**config.mk**
```make
export PLATFORM = ihp-sg13g2
export DESIGN_NAME = prog_loader
export DESIGN_NICKNAME = d
export VERILOG_FILES = /design/src/rtl/prog_loader.sv
export SDC_FILE = /design/constraint.sdc
export NUM_CORES = 1
export LEC_CHECK = 0
export ABC_AREA = 1
export BUFFER_PORTS_ARGS = -buffer_cell sg13g2_buf_2
export CAP_MARGIN = 20
export CORE_UTILIZATION = 51
export DETAILED_ROUTE_END_ITERATION = 8
export HOLD_SLACK_MARGIN = 0.12
export PLACE_DENSITY = 0.8
export SYNTH_ARGS = -nofsm -noshare
export SYNTH_HDL_FRONTEND = slang
export SYNTH_SLANG_ARGS = --single-unit
```
**constraint.sdc**
```tcl
create_clock -name clk -period 4.55 [get_ports clk]
set_input_delay 0.455 -clock clk [delete_from_list [all_inputs] [get_ports clk]]
set_output_delay 0.455 -clock clk [all_outputs]
set_load 0.005 [all_outputs]
```
**src/rtl/prog_loader.sv**
```systemverilog
// Byte-stream program loader: assembles little-endian words, writes them to memory,
// then reads the written region back and compares its sum against the write checksum.
module prog_loader #(
  parameter logic [31:0] BASE_ADDR = 32'd0,
  parameter int unsigned MAX_WORDS = 1024
) (
  input  logic        clk,
  input  logic        rst,
  input  logic        start,
  input  logic [10:0] word_count,
  input  logic [7:0]  in_byte,
  input  logic        in_valid,
  output logic        in_ready,
  output logic        mem_write_enable,
  output logic [31:0] mem_write_address,
  output logic [31:0] mem_data_in,
  output logic [31:0] mem_read_address,
  input  logic [31:0] mem_data_out,
  output logic        busy,
  output logic        done,
  output logic [31:0] checksum,
  output logic        verify_ok
);

  typedef enum logic [2:0] {
    S_IDLE   = 3'd0,
    S_LOAD   = 3'd1,
    S_WRITE  = 3'd2,
    S_VERIFY = 3'd3,
    S_DONE   = 3'd4
  } state_t;

  localparam logic [10:0] LP_MAX = 11'(MAX_WORDS);

  state_t      r_state;
  state_t      w_state_next;
  logic [10:0] r_count;
  logic [10:0] r_word_idx;
  logic [10:0] r_vcnt;
  logic [1:0]  r_byte_idx;
  logic [31:0] r_word;
  logic [31:0] r_wr_addr;
  logic [31:0] r_wr_data;
  logic [31:0] r_rd_addr;
  logic [31:0] r_checksum;
  logic [31:0] r_rsum;
  logic        r_verify_ok;

  logic [10:0] w_count;
  logic [10:0] w_word_idx_inc;
  logic [10:0] w_vcnt_inc;
  logic [31:0] w_word_next;
  logic        w_accept;
  logic        w_last_word;
  logic        w_verify_end;

  assign w_count        = (word_count > LP_MAX) ? LP_MAX : word_count;
  assign w_word_idx_inc = r_word_idx + 11'd1;
  assign w_vcnt_inc     = r_vcnt + 11'd1;
  assign w_accept       = (r_state == S_LOAD) && in_valid;
  assign w_last_word    = (w_word_idx_inc == r_count);
  assign w_verify_end   = (r_vcnt == r_count);

  // Merge the incoming byte into its little-endian lane of the word being built
  always_comb begin
    w_word_next = r_word;
    w_word_next[{r_byte_idx, 3'b000} +: 8] = in_byte;
  end

  // State register
  always_ff @(posedge clk or posedge rst) begin
    if (rst) begin
      r_state <= S_IDLE;
    end else begin
      r_state <= w_state_next;
    end
  end

  // Next-state decode
  always_comb begin
    w_state_next = r_state;
    case (r_state)
      S_IDLE: begin
        if (start) begin
          w_state_next = (w_count == 11'd0) ? S_DONE : S_LOAD;
        end else begin
          w_state_next = S_IDLE;
        end
      end
      S_LOAD: begin
        if (w_accept && (r_byte_idx == 2'd3)) begin
          w_state_next = S_WRITE;
        end else begin
          w_state_next = S_LOAD;
        end
      end
      S_WRITE:  w_state_next = w_last_word ? S_VERIFY : S_LOAD;
      S_VERIFY: w_state_next = w_verify_end ? S_DONE : S_VERIFY;
      S_DONE:   w_state_next = S_IDLE;
      default:  w_state_next = S_IDLE;
    endcase
  end

  // Datapath: word assembly, write/read addressing, checksum and readback sum
  always_ff @(posedge clk or posedge rst) begin
    if (rst) begin
      r_count     <= 11'd0;
      r_word_idx  <= 11'd0;
      r_vcnt      <= 11'd0;
      r_byte_idx  <= 2'd0;
      r_word      <= 32'd0;
      r_wr_addr   <= 32'd0;
      r_wr_data   <= 32'd0;
      r_rd_addr   <= 32'd0;
      r_checksum  <= 32'd0;
      r_rsum      <= 32'd0;
      r_verify_ok <= 1'b0;
    end else begin
      case (r_state)
        S_IDLE: begin
          if (start) begin
            r_count     <= w_count;
            r_word_idx  <= 11'd0;
            r_vcnt      <= 11'd0;
            r_byte_idx  <= 2'd0;
            r_checksum  <= 32'd0;
            r_rsum      <= 32'd0;
            // An empty load has nothing to mismatch, so it reports success directly
            r_verify_ok <= (w_count == 11'd0);
          end
        end
        S_LOAD: begin
          if (w_accept) begin
            r_word     <= w_word_next;
            r_byte_idx <= r_byte_idx + 2'd1;
            if (r_byte_idx == 2'd3) begin
              r_wr_addr <= BASE_ADDR + {21'd0, r_word_idx};
              r_wr_data <= w_word_next;
            end
          end
        end
        S_WRITE: begin
          r_checksum <= r_checksum + r_wr_data;
          r_word_idx <= w_word_idx_inc;
          if (w_last_word) begin
            r_rd_addr <= BASE_ADDR;
            r_vcnt    <= 11'd0;
          end
        end
        S_VERIFY: begin
          r_vcnt <= w_vcnt_inc;
          // Read data trails the address by one cycle, so cycle 0 has nothing to sum
          if (r_vcnt != 11'd0) begin
            r_rsum <= r_rsum + mem_data_out;
          end
          if (w_vcnt_inc < r_count) begin
            r_rd_addr <= BASE_ADDR + {21'd0, w_vcnt_inc};
          end
          if (w_verify_end) begin
            r_verify_ok <= ((r_rsum + mem_data_out) == r_checksum);
          end
        end
        S_DONE: begin
          r_vcnt <= r_vcnt;
        end
        default: begin
          r_vcnt <= r_vcnt;
        end
      endcase
    end
  end

  assign in_ready          = (r_state == S_LOAD);
  assign busy              = (r_state != S_IDLE);
  assign done              = (r_state == S_DONE);
  assign mem_write_enable  = (r_state == S_WRITE);
  assign mem_write_address = r_wr_addr;
  assign mem_data_in       = r_wr_data;
  assign mem_read_address  = r_rd_addr;
  assign checksum          = r_checksum;
  assign verify_ok         = r_verify_ok;

endmodule

```
# Word-level counts from Yosys, hierarchy flattened
# Cells that the tools add are included.
# W data, S select, Z words.
[classes] addsub=6 magnitude_cmp=2 eq_ne=14 shifts=2 muxes=25 reduce_logical=20
[op_table] operator="$pmux W32 S2" n=3
[op_table] operator="$mux W32" n=4
[op_table] operator="$add A32 B32 Y32" n=2
[op_table] operator="$mux W11" n=3
[op_table] operator="$pmux W11 S3" n=1
[op_table] operator="$bwmux W32" n=1
[op_table] operator="$eq A32 B32 Y1" n=1
[op_table] operator="$shift A8 B7 Y32 const A" n=1
[op_table] operator="$shiftx A8 B7 Y32" n=1
[op_table] operator="$add A11 B1 Y11 const B" n=2
[op_table] operator="$eq A11 B11 Y1" n=2
[op_table] operator="$pmux W11 S2" n=1
[op_table] operator="$reduce_and A3 Y1" n=6
[op_table] operator="$pmux W3 S4" n=1
[op_table] operator="$gt A11 B11 Y1 const B" n=1
[op_table] operator="$logic_not A11 Y1" n=1
[op_table] operator="$lt A11 B11 Y1" n=1
[op_table] operator="$reduce_bool A11 Y1" n=1
[op_table] operator="$mux W3" n=3
[op_table] operator="$mux W2" n=4
[op_table] operator="$ne A2 B2 Y1 const B" n=4
[op_table] operator="$reduce_bool A2 Y1" n=4
[op_table] operator="$neg A5 Y7" n=1
[op_table] operator="$eq A3 B2 Y1 const B" n=2
[op_table] operator="12 further kinds" n=18
[totals] ff_bits=210 inputBits=55 out_inout_bits=133 wordCells=81

# Logic depth before layout (Yosys ltp)
# Gate-level depths: netlist (run 1).
[logic_depth] depth_word=6 ltp_mapped=38 ltp_nobuf=38

# Least setup slack after synthesis (run 1)
# OpenSTA, ideal clock, no wires.
[synth_path] path_type="input to register" from="in mem_data_out[0]" to="reg r_verify_ok (netlist: verify_ok)" setup_time_ns=0.123 t_arrival_ns=2.566 required_ns=4.427 setup_slack_ns=1.861 path_stages=35 path_buffers=0 cell_sequence="nand2_2 > o21ai_1 > nand2_2 > nand3_1 > nand3_1 > nand2_2 > nand2_2 > nand2_2 > nand3_1 > nand2_2 > nand2_2 > nand2_2 > nand2_2 > nand2_2 > nand3_1 > nand2_2 > xor2_1 > nand2_1 > nand2_1 > nand2_1 > nor2_2 > nand2_1 > nor2_2 > nand2_2 > nor2_2 > nand2_2 > nor2_2 > nand2_2 > nor2_2 > nand2_1 > nor2_2 > nand3_1 > nor2b_2 > nand3_1 > a21oi_1"
[synth_between] elab_chain_cells=4
[synth_lines] element="start, declared" line_no="18" text="input logic [31:0] mem_data_out,"
[synth_lines] element="$add A32 B32 Y32" line_no="160" text="r_verify_ok <= ((r_rsum + mem_data_out) == r_checksum);"
[synth_lines] element="$eq A32 B32 Y1" line_no="160"
[synth_lines] element="$mux W1" line_no="159" text="if (w_verify_end) begin"
[synth_lines] element="$pmux W1 S2" line_no="119" text="case (r_state)"
[synth_lines] element="end signal, assigned" line_no="129" text="r_verify_ok <= (w_count == 11'd0);"
[synth_lines] element="end signal, assigned" line_no="160"
[synth_lines] element="end, declared" line_no="47" text="logic r_verify_ok;"
# No other way between the ends. The select of a mux whose other input is x is not followed.
# A chain may end at the register's enable or synchronous reset.

# Worst setup path after layout (run 1)
[layout_path] from="reg r_rsum[0]" to="reg r_verify_ok (netlist: verify_ok)"
[layout_between] elab_chain_cells=4
[layout_lines] element="start, declared" line_no="46" text="logic [31:0] r_rsum;"
[layout_lines] element="start signal, assigned" line_no="154" text="r_rsum <= r_rsum + mem_data_out;"
[layout_lines] element="$add A32 B32 Y32" line_no="160"
[layout_lines] element="$eq A32 B32 Y1" line_no="160"
[layout_lines] element="$mux W1" line_no="159"
[layout_lines] element="$pmux W1 S2" line_no="119"
# No other way between the ends. The select of a mux whose other input is x is not followed.

==> results by group, run 1 <==
Clocking
  • Post-CTS sizing: 0
  • Num CTS Buffers: 49
  • CTS Hold Bufs: 0
  • Clock Pin Slew Worst Setup and Hold Paths: 0.03 ns
  • Clock latency on the worst-skew pair: 0.37 ns
  • Clock root cell: buf_8
  • Setup Fix Bufs, Post-CTS: 0
  • Max H-tree Level: 5
  • Longest Clk Path Bufs: 3
  • CTS tree: built
  • Clock Sinks: 182

Finish
  • Fillcell total: 2213
  • Synthesis-to-layout area growth: 14.80%
  • Share of cells above drive strength 1: 15.65%
  • Final std cells w/o fill: 1834
  • Number of diodes: 0
  • NumNets Final: 1881
  • Final instance area: 24050 um^2
  • Fin util: 59.40%

Critical path
  • Critical path's most frequent cell: nand2_2
  • Critical Path Max Stage Delay: 0.21 ns
  • Setup CP Type: reg -> reg
  • Worst EP required: 4.79 ns
  • Crit path max-delay cell type: dfrbpq_1
  • Crit path max fanout: 4
  • Critical path launch point type: register
  • CP arrival: 3.21 ns
  • Crit. End Element: register

Floorplan
  • Die Y: 237.7 um
  • Row count: 53
  • Starting density of the core: 51.74%
  • Core region area: 40480 um^2
  • Die width: 237.7 um
  • I/O pin count: 188
  • N_taps: 0
  • Die area: 56480 um^2

Timing
  • Hold slack final: 0.2602 ns
  • Max Clk Rate: 0.3372 GHz
  • Sum Neg Setup Slack: 0 ns
  • Min Tclk post-route: 2.966 ns
  • Clk_skew: 0.008070 ns
  • Max_slew headroom: 83.74%
  • Final setup fails: 0
  • Max-fanout violation count: 1
  • Max Transition Viols Final: 0
  • Final count of hold timing violations: 0
  • Worst-margin pin slew: 0.4078 ns
  • RSZ-0062 raised after global routing: no
  • Fin crit share: 65.19%

Placed design
  • DP Area: 22490 um^2
  • Dpl hpwl: 34870 um
  • Gpl congestion: 0.5306
  • Port bufs: 145
  • Placed Instances: 1775

Routing
  • Final antenna-violating net count: 0
  • Wl on Metal2: 23970 um
  • First DRT Iteration DRCs: 646
  • Vias: 10520
  • TritonRoute pass-1 iters: 5
  • Average routed wire per standard cell: 23.98 um
  • Drt drc: 0
  • DR top layer: Metal5
  • Total Wirelength: 43980 um
  • Detail Route Metal4 WL: 1928 um
  • Via density: 5.734
  • WL Metal3: 18080 um

Status
  • Outcome: finished with violations
  • Failing checks: fanout limit

Synth
  • Sequential area share after synthesis: 42.57%
  • Mapped Cells: 1593
  • Avg Inst Size Synth: 13.15 um^2
  • Synth Register Bits: 182
  • Main synth FF type: dfrbpq_1
  • Distinct cells, synth: 33
  • Warnings, synthesis: 1
  • Post-synthesis instance area: 20950 um^2

Global routing
  • Pin count of the biggest net entering global routing: 17
  • Grt total ovfl: 0
  • GRT Util Overall: 10.15%
  • Initial antenna violation count: 0
  • Vias in the first global route: 10510
  • First-pass GRT wire length: 68950 um

Pwr
  • Pleak: 1158 nW
  • Maximum vdd ir drop: 0.008801 V
  • Power per Cell Area: 289.9 nW/um^2

Job
  • Max-cap viol count: 0

Worst hold path
  • Hold Crit Class: in -> reg
## cell usage in the layout (no fill, tap or decap), drive strengths merged
master  Yosys  routed
xnor2      64      64
a221oi      2       2
a22oi       3       3
tielo       1      42
nand2b     41      41
nand4       3       3
dfrbpq    182     182
a21o        2       2
nand3b      5       5
a21oi      72      72
nand2     396     396
nor2      160     160
or2         3       3
nor2b       6       6
nor4        5       5
and3        1       1
xor2       22      22
nor3        9       9
o21ai     181     181
buf        78     268
nand3      76      76
mux2       37      37
inv       244     254
## stage by stage
| step | setup slack [ns] | power [W] |
|---|---|---|
| 3_5_place_dp | 1.289 | 0.005378 |
| 6_report | 1.584 | 0.006970 |
| 4_1_cts | 1.605 | 0.006985 |
| 3_3_place_gp | 1.398 | 0.005291 |
| 2_1_floorplan | 0.7970 | 0.004676 |
| 5_1_grt | 1.217 | 0.007368 |
## path summary, 6_finish.rpt
| check | startpoint | to | slack (ns) | depth (start not counted) |
|---|---|---|---|---|
| min | word_count[0] | r_count[0]$_DFFE_PP0P_ | 0.26 | 3 |
| min in group asynchronous | rst | r_word[23]$_DFFE_PP0P_ | 0.46 | 2 |
| max reg2reg | r_rsum[0]$_DFFE_PP0P_ | verify_ok$_DFFE_PP0P_ | 1.58 | 36 |
| max in group asynchronous | rst | checksum[0]$_DFFE_PP0P_ | 3.16 | 6 |
| min reg2reg | mem_read_address[10]$_DFFE_PP0P_ | mem_read_address[10]$_DFFE_PP0P_ | 0.29 | 2 |
| max | r_rsum[0]$_DFFE_PP0P_ | verify_ok$_DFFE_PP0P_ | 1.58 | 36 |
## final cells by class
cell class	instances	area (um^2)	area share [%]
tie cells	42	304.8	1.268
multi-input cells	1088	10080	41.92
clock buffers	49	1504	6.255
flip-flops and latches	182	8916	37.08
clock inverters	10	54.43	0.2264
repair buffers	219	1853	7.704
inverters	244	1335	5.553
## state kept, by name (all words and copies together), names as in the netlist
register / flops
mem_write_address: 11
r_word_idx: 11
checksum: 32
verify_ok: 1
r_state: 3
r_vcnt: 11
mem_data_in: 32
r_byte_idx: 2
r_word: 25
r_rsum: 32
r_count: 11
mem_read_address: 11
## logic make-up after synthesis
kind of cell	Yosys count	share of synthesized area [%]
flops	182	42.57
mux	37	3.205
compound gates	260	11.40
simple gates	705	27.56
xor+xnor	86	5.960
buf+inv	322	9.278
other cells	1	0.03465
## Yosys cell counts, types with 2 or more instances
cell | n | area [um^2]
nand2_1 | 325 | 2359
inv_1 | 242 | 1317
dfrbpq_1 | 182 | 8916
o21ai_1 | 181 | 1642
nor2_1 | 154 | 1118
nand3_1 | 76 | 689.5
buf_1 | 74 | 537.1
a21oi_1 | 71 | 644.1
nand2_2 | 71 | 772.9
xnor2_1 | 64 | 929.0
mux2_1 | 37 | 671.3
nand2b_1 | 29 | 263.1
xor2_1 | 22 | 319.3
nand2b_2 | 12 | 174.2
nor3_1 | 9 | 81.65
nor2_2 | 6 | 65.32
nand3b_1 | 5 | 63.50
nor2b_1 | 5 | 45.36
nor4_1 | 5 | 54.43
a22oi_1 | 3 | 32.55
nand4_1 | 3 | 32.66
or2_1 | 3 | 27.22
a21o_1 | 2 | 25.40
a221oi_1 | 2 | 29.03
buf_8 | 2 | 47.17
## where the power goes
| group | internal [W] | total, W | switching [W] |
|---|---|---|---|
| clock network | 0.00105 | 0.00158 | 0.000530 |
| logic | 0.000883 | 0.00217 | 0.00128 |
| registers | 0.00292 | 0.00322 | 0.000305 |
## worst max-delay path, delay by kind of cell, from the launching register on
family           cells  cell delay [ns]
AND/OR/NAND/NOR     34             2.35
flip-flops           1             0.21
AO/OA/AOI/OAI        2             0.25
## per-layer routing
layer	global-route usage, %	vias up
Metal4	0.1526	2
Metal2	26.22	4647
Metal5	0	-
Metal1	-	5543
Metal3	15.39	324
No activity file was read; power rests on OpenSTA's default activity.
==> run 2, diff against run 1 <==
--- a/config.mk
+++ b/config.mk
@@ -11,7 +11,7 @@
 export CORE_UTILIZATION = 51
 export DETAILED_ROUTE_END_ITERATION = 8
 export HOLD_SLACK_MARGIN = 0.12
-export PLACE_DENSITY = 0.8
+export PLACE_DENSITY = 0.83
 export SYNTH_ARGS = -nofsm -noshare
 export SYNTH_HDL_FRONTEND = slang
 export SYNTH_SLANG_ARGS = --single-unit
==> constraint.sdc (replaced) <==
create_clock -name clk -period 2.7 [get_ports clk]
set_input_delay 0.27 -clock clk [delete_from_list [all_inputs] [get_ports clk]]
set_output_delay 0.27 -clock clk [all_outputs]
set_load 0.005 [all_outputs]
==> results by group, run 2 (synthesis results as in run 1) <==
Status
  • Outcome: finished with violations
  • Failing checks: fanout limit, setup timing

Global routing
  • Vias in the first global route: 10820 (+2.9%)
  • GRT Util Overall: 10.53% (+0.39 points)
  • Pin count of the biggest net entering global routing: 17 (unchanged)
  • Initial antenna violation count: 0 (unchanged)
  • First-pass GRT wire length: 71730 um (+4.0%)
  • Grt total ovfl: 0 (unchanged)

Finish
  • NumNets Final: 2115 (+12%)
  • Number of diodes: 0 (unchanged)
  • Fin util: 64.41% (+5.0 points)
  • Commonest cells after routing, fill and taps aside: 301 x nand2_1, 272 x buf_1, 251 x inv_1, 181 x o21ai_1, 179 x dfrbpq_1
  • Share of cells above drive strength 1: 16.92% (+1.3 points)
  • Synthesis-to-layout area growth: 24.50%
  • Commonest non-fill, non-tap cell in the layout: nand2_1
  • Final instance area: 26080 um^2 (+8.4%)

Critical path
  • Crit path max fanout: 3 (-1)
  • Critical path launch point type: register
  • Setup CP Type: reg -> reg
  • Critical path's most frequent cell: buf_1
  • Critical Path Max Stage Delay: 0.19 ns (-0.02 ns)
  • Reg2Reg Depth: 36 (unchanged)
  • Crit path max-delay cell type: dfrbpq_2
  • CP arrival: 3.37 ns (+0.16 ns)
  • Worst EP required: 2.93 ns (-1.86 ns)
  • Crit. End Element: register

Timing
  • Setup ws final: -0.4443 ns (-2.028 ns)
  • Min Tclk post-route: 3.144 ns (+0.1783 ns)
  • Final setup fails: 12 (+12)
  • Max_slew headroom: 83.79% (about the same)
  • Max Clk Rate: 0.3180 GHz (-5.7%)
  • Fin crit share: 116.5% (+51 points)
  • Final count of hold timing violations: 0 (unchanged)
  • RSZ-0062 raised after global routing: yes
  • Max-fanout violation count: 1 (unchanged)
  • Worst-margin pin slew: 0.4064 ns (-0.001418 ns)
  • Sum Neg Setup Slack: -1.702 ns (-1.702 ns)
  • Clk_skew: 0.01524 ns (+0.007171 ns)
  • Max Transition Viols Final: 0 (unchanged)

Pwr
  • NetSw: 0.003912 W (+85%)
  • Switching share of power: 31.44% (+1.0 points)
  • Power per Cell Area: 477.2 nW/um^2 (+65%)
  • Comb pwr share: 34.9% (+3.8 points)
  • Maximum vdd ir drop: 0.01360 V (+54%)
  • Internal: 0.008530 W (+76%)
  • Pleak: 1074 nW (-7.2%)
  • Flop pwr share: 43.7% (-2.5 points)
  • Overall Power: 0.01244 W (+79%)
  • Clock power frac: 21.5% (-1.2 points)

Placed design
  • DP Area: 23120 um^2 (+2.8%)
  • Port bufs: 145 (unchanged)
  • Gpl congestion: 0.5159 (-2.8%)
  • Worst slack, placed: -0.3504 ns (-1.639 ns)
  • Dpl hpwl: 36040 um (+3.4%)

Routing
  • Final antenna-violating net count: 0 (unchanged)
  • Drt drc: 0 (unchanged)
  • First DRT Iteration DRCs: 1064 (+65%)
  • Average routed wire per standard cell: 24.34 um (+1.5%)
  • Vias: 11970 (+14%)
  • Wl on Metal2: 26880 um (+12%)
  • TritonRoute pass-1 iters: 5 (unchanged)
  • Detail Route Metal4 WL: 3707 um (+92%)
  • Via density: 5.788 (+0.95%)
  • WL Metal3: 19740 um (+9.2%)
  • Total Wirelength: 50330 um (+14%)

Clocking
  • Clock root cell: buf_8
  • Clock latency on the worst-skew pair: 0.38 ns (about the same)
  • CTS tree: built
  • Longest Clk Path Bufs: 3 (unchanged)
  • Clock Pin Slew Worst Setup and Hold Paths: 0.03 ns (about the same)
  • Clock Sinks: 182 (unchanged)
  • Num CTS Buffers: 49 (unchanged)
  • Max H-tree Level: 5 (unchanged)

Floorplan
  • N_taps: 0 (unchanged)
  • Die Y: 237.7 um (unchanged)
  • Row count: 53 (unchanged)
  • Starting density of the core: 51.74% (unchanged)
  • I/O pin count: 188 (unchanged)
  • Core region area: 40480 um^2 (unchanged)
  • Die width: 237.7 um (unchanged)
  • Die area: 56480 um^2 (unchanged)

Worst hold path
  • Hold Crit Class: in -> reg
  • Hold Path Stages: 3 (unchanged)

Job
  • Max-cap viol count: 0 (unchanged)
==> run 2: path summary, 6_finish.rpt <==
| check | slack [ns] | to | from |
|---|---|---|---|
| min in group asynchronous | 0.15 | r_rsum[31]$_DFFE_PP0P_ | rst |
| worst min register to register | 0.28 | mem_read_address[8]$_DFFE_PP0P_ | mem_read_address[8]$_DFFE_PP0P_ |
| max in group asynchronous | 1.65 | r_rsum[4]$_DFFE_PP0P_ | rst |
| worst max register to register | -0.44 | checksum[5]$_DFFE_PP0P_ | mem_data_in[1]$_DFFE_PP0P_ |
| worst min-delay path | 0.14 | mem_data_in[29]$_DFFE_PP0P_ | in_byte[5] |
| worst max-delay path | -0.44 | checksum[5]$_DFFE_PP0P_ | mem_data_in[1]$_DFFE_PP0P_ |
==> run 2: cell type report <==
cell class                 instances  area [um^2]
clock buffer                      49         1504
clock inverter                    10        54.43
fill                            2040        14410
inverter                         244         1337
multi-input combinational       1088        10220
sequential                       182         8921
tie                               42        304.8
timing repair buffer             453         3730
==> run 2: stage by stage <==
stage / instances / hold slack, ns
floorplan: 1634 / 0.2671
global placement: 1859 / 0.2788
detailed placement: 1859 / 0.2828
CTS: 1966 / 0.1206
global route: 2068 / 0.1258
finish: 2068 / 0.1370
==> run 2: repair_timing <==
action,4_1_cts,5_1_grt
pin swaps,11,16
endpoints found under the hold margin,13,0
gates cloned,0,0
hold buffers,13,0
resized for setup,9,46
setup buffers,35,109
setup endpoints to repair,3,34
==> run 2: power by group through the flow <==
| stage | Combinational [W] | Sequential, W | Clock, W |
|---|---|---|---|
| floorplan | 0.00254 | 0.00531 | 0 |
| global placement | 0.00366 | 0.00542 | 0 |
| detailed placement | 0.00381 | 0.00545 | 0 |
| CTS | 0.00403 | 0.00542 | 0.00267 |
| global route | 0.00480 | 0.00552 | 0.00280 |
| finish | 0.00434 | 0.00543 | 0.00267 |
==> run 2: layer usage <==
metal	GRT usage (%)	part of all wire (%)
Metal4	0.2747	7.4
Metal5	0	0.012
Metal3	15.36	39
Metal2	27.89	53
==> run 2: critical path, delay by kind of cell (launching register included) <==
| family | cells | cell delay (ns) |
|---|---|---|
| AND/OR/NAND/NOR | 7 | 0.58 |
| AO/OA/AOI/OAI | 2 | 0.16 |
| buffers and inverters | 26 | 1.94 |
| flip-flops | 1 | 0.19 |
| XOR/XNOR | 1 | 0.12 |
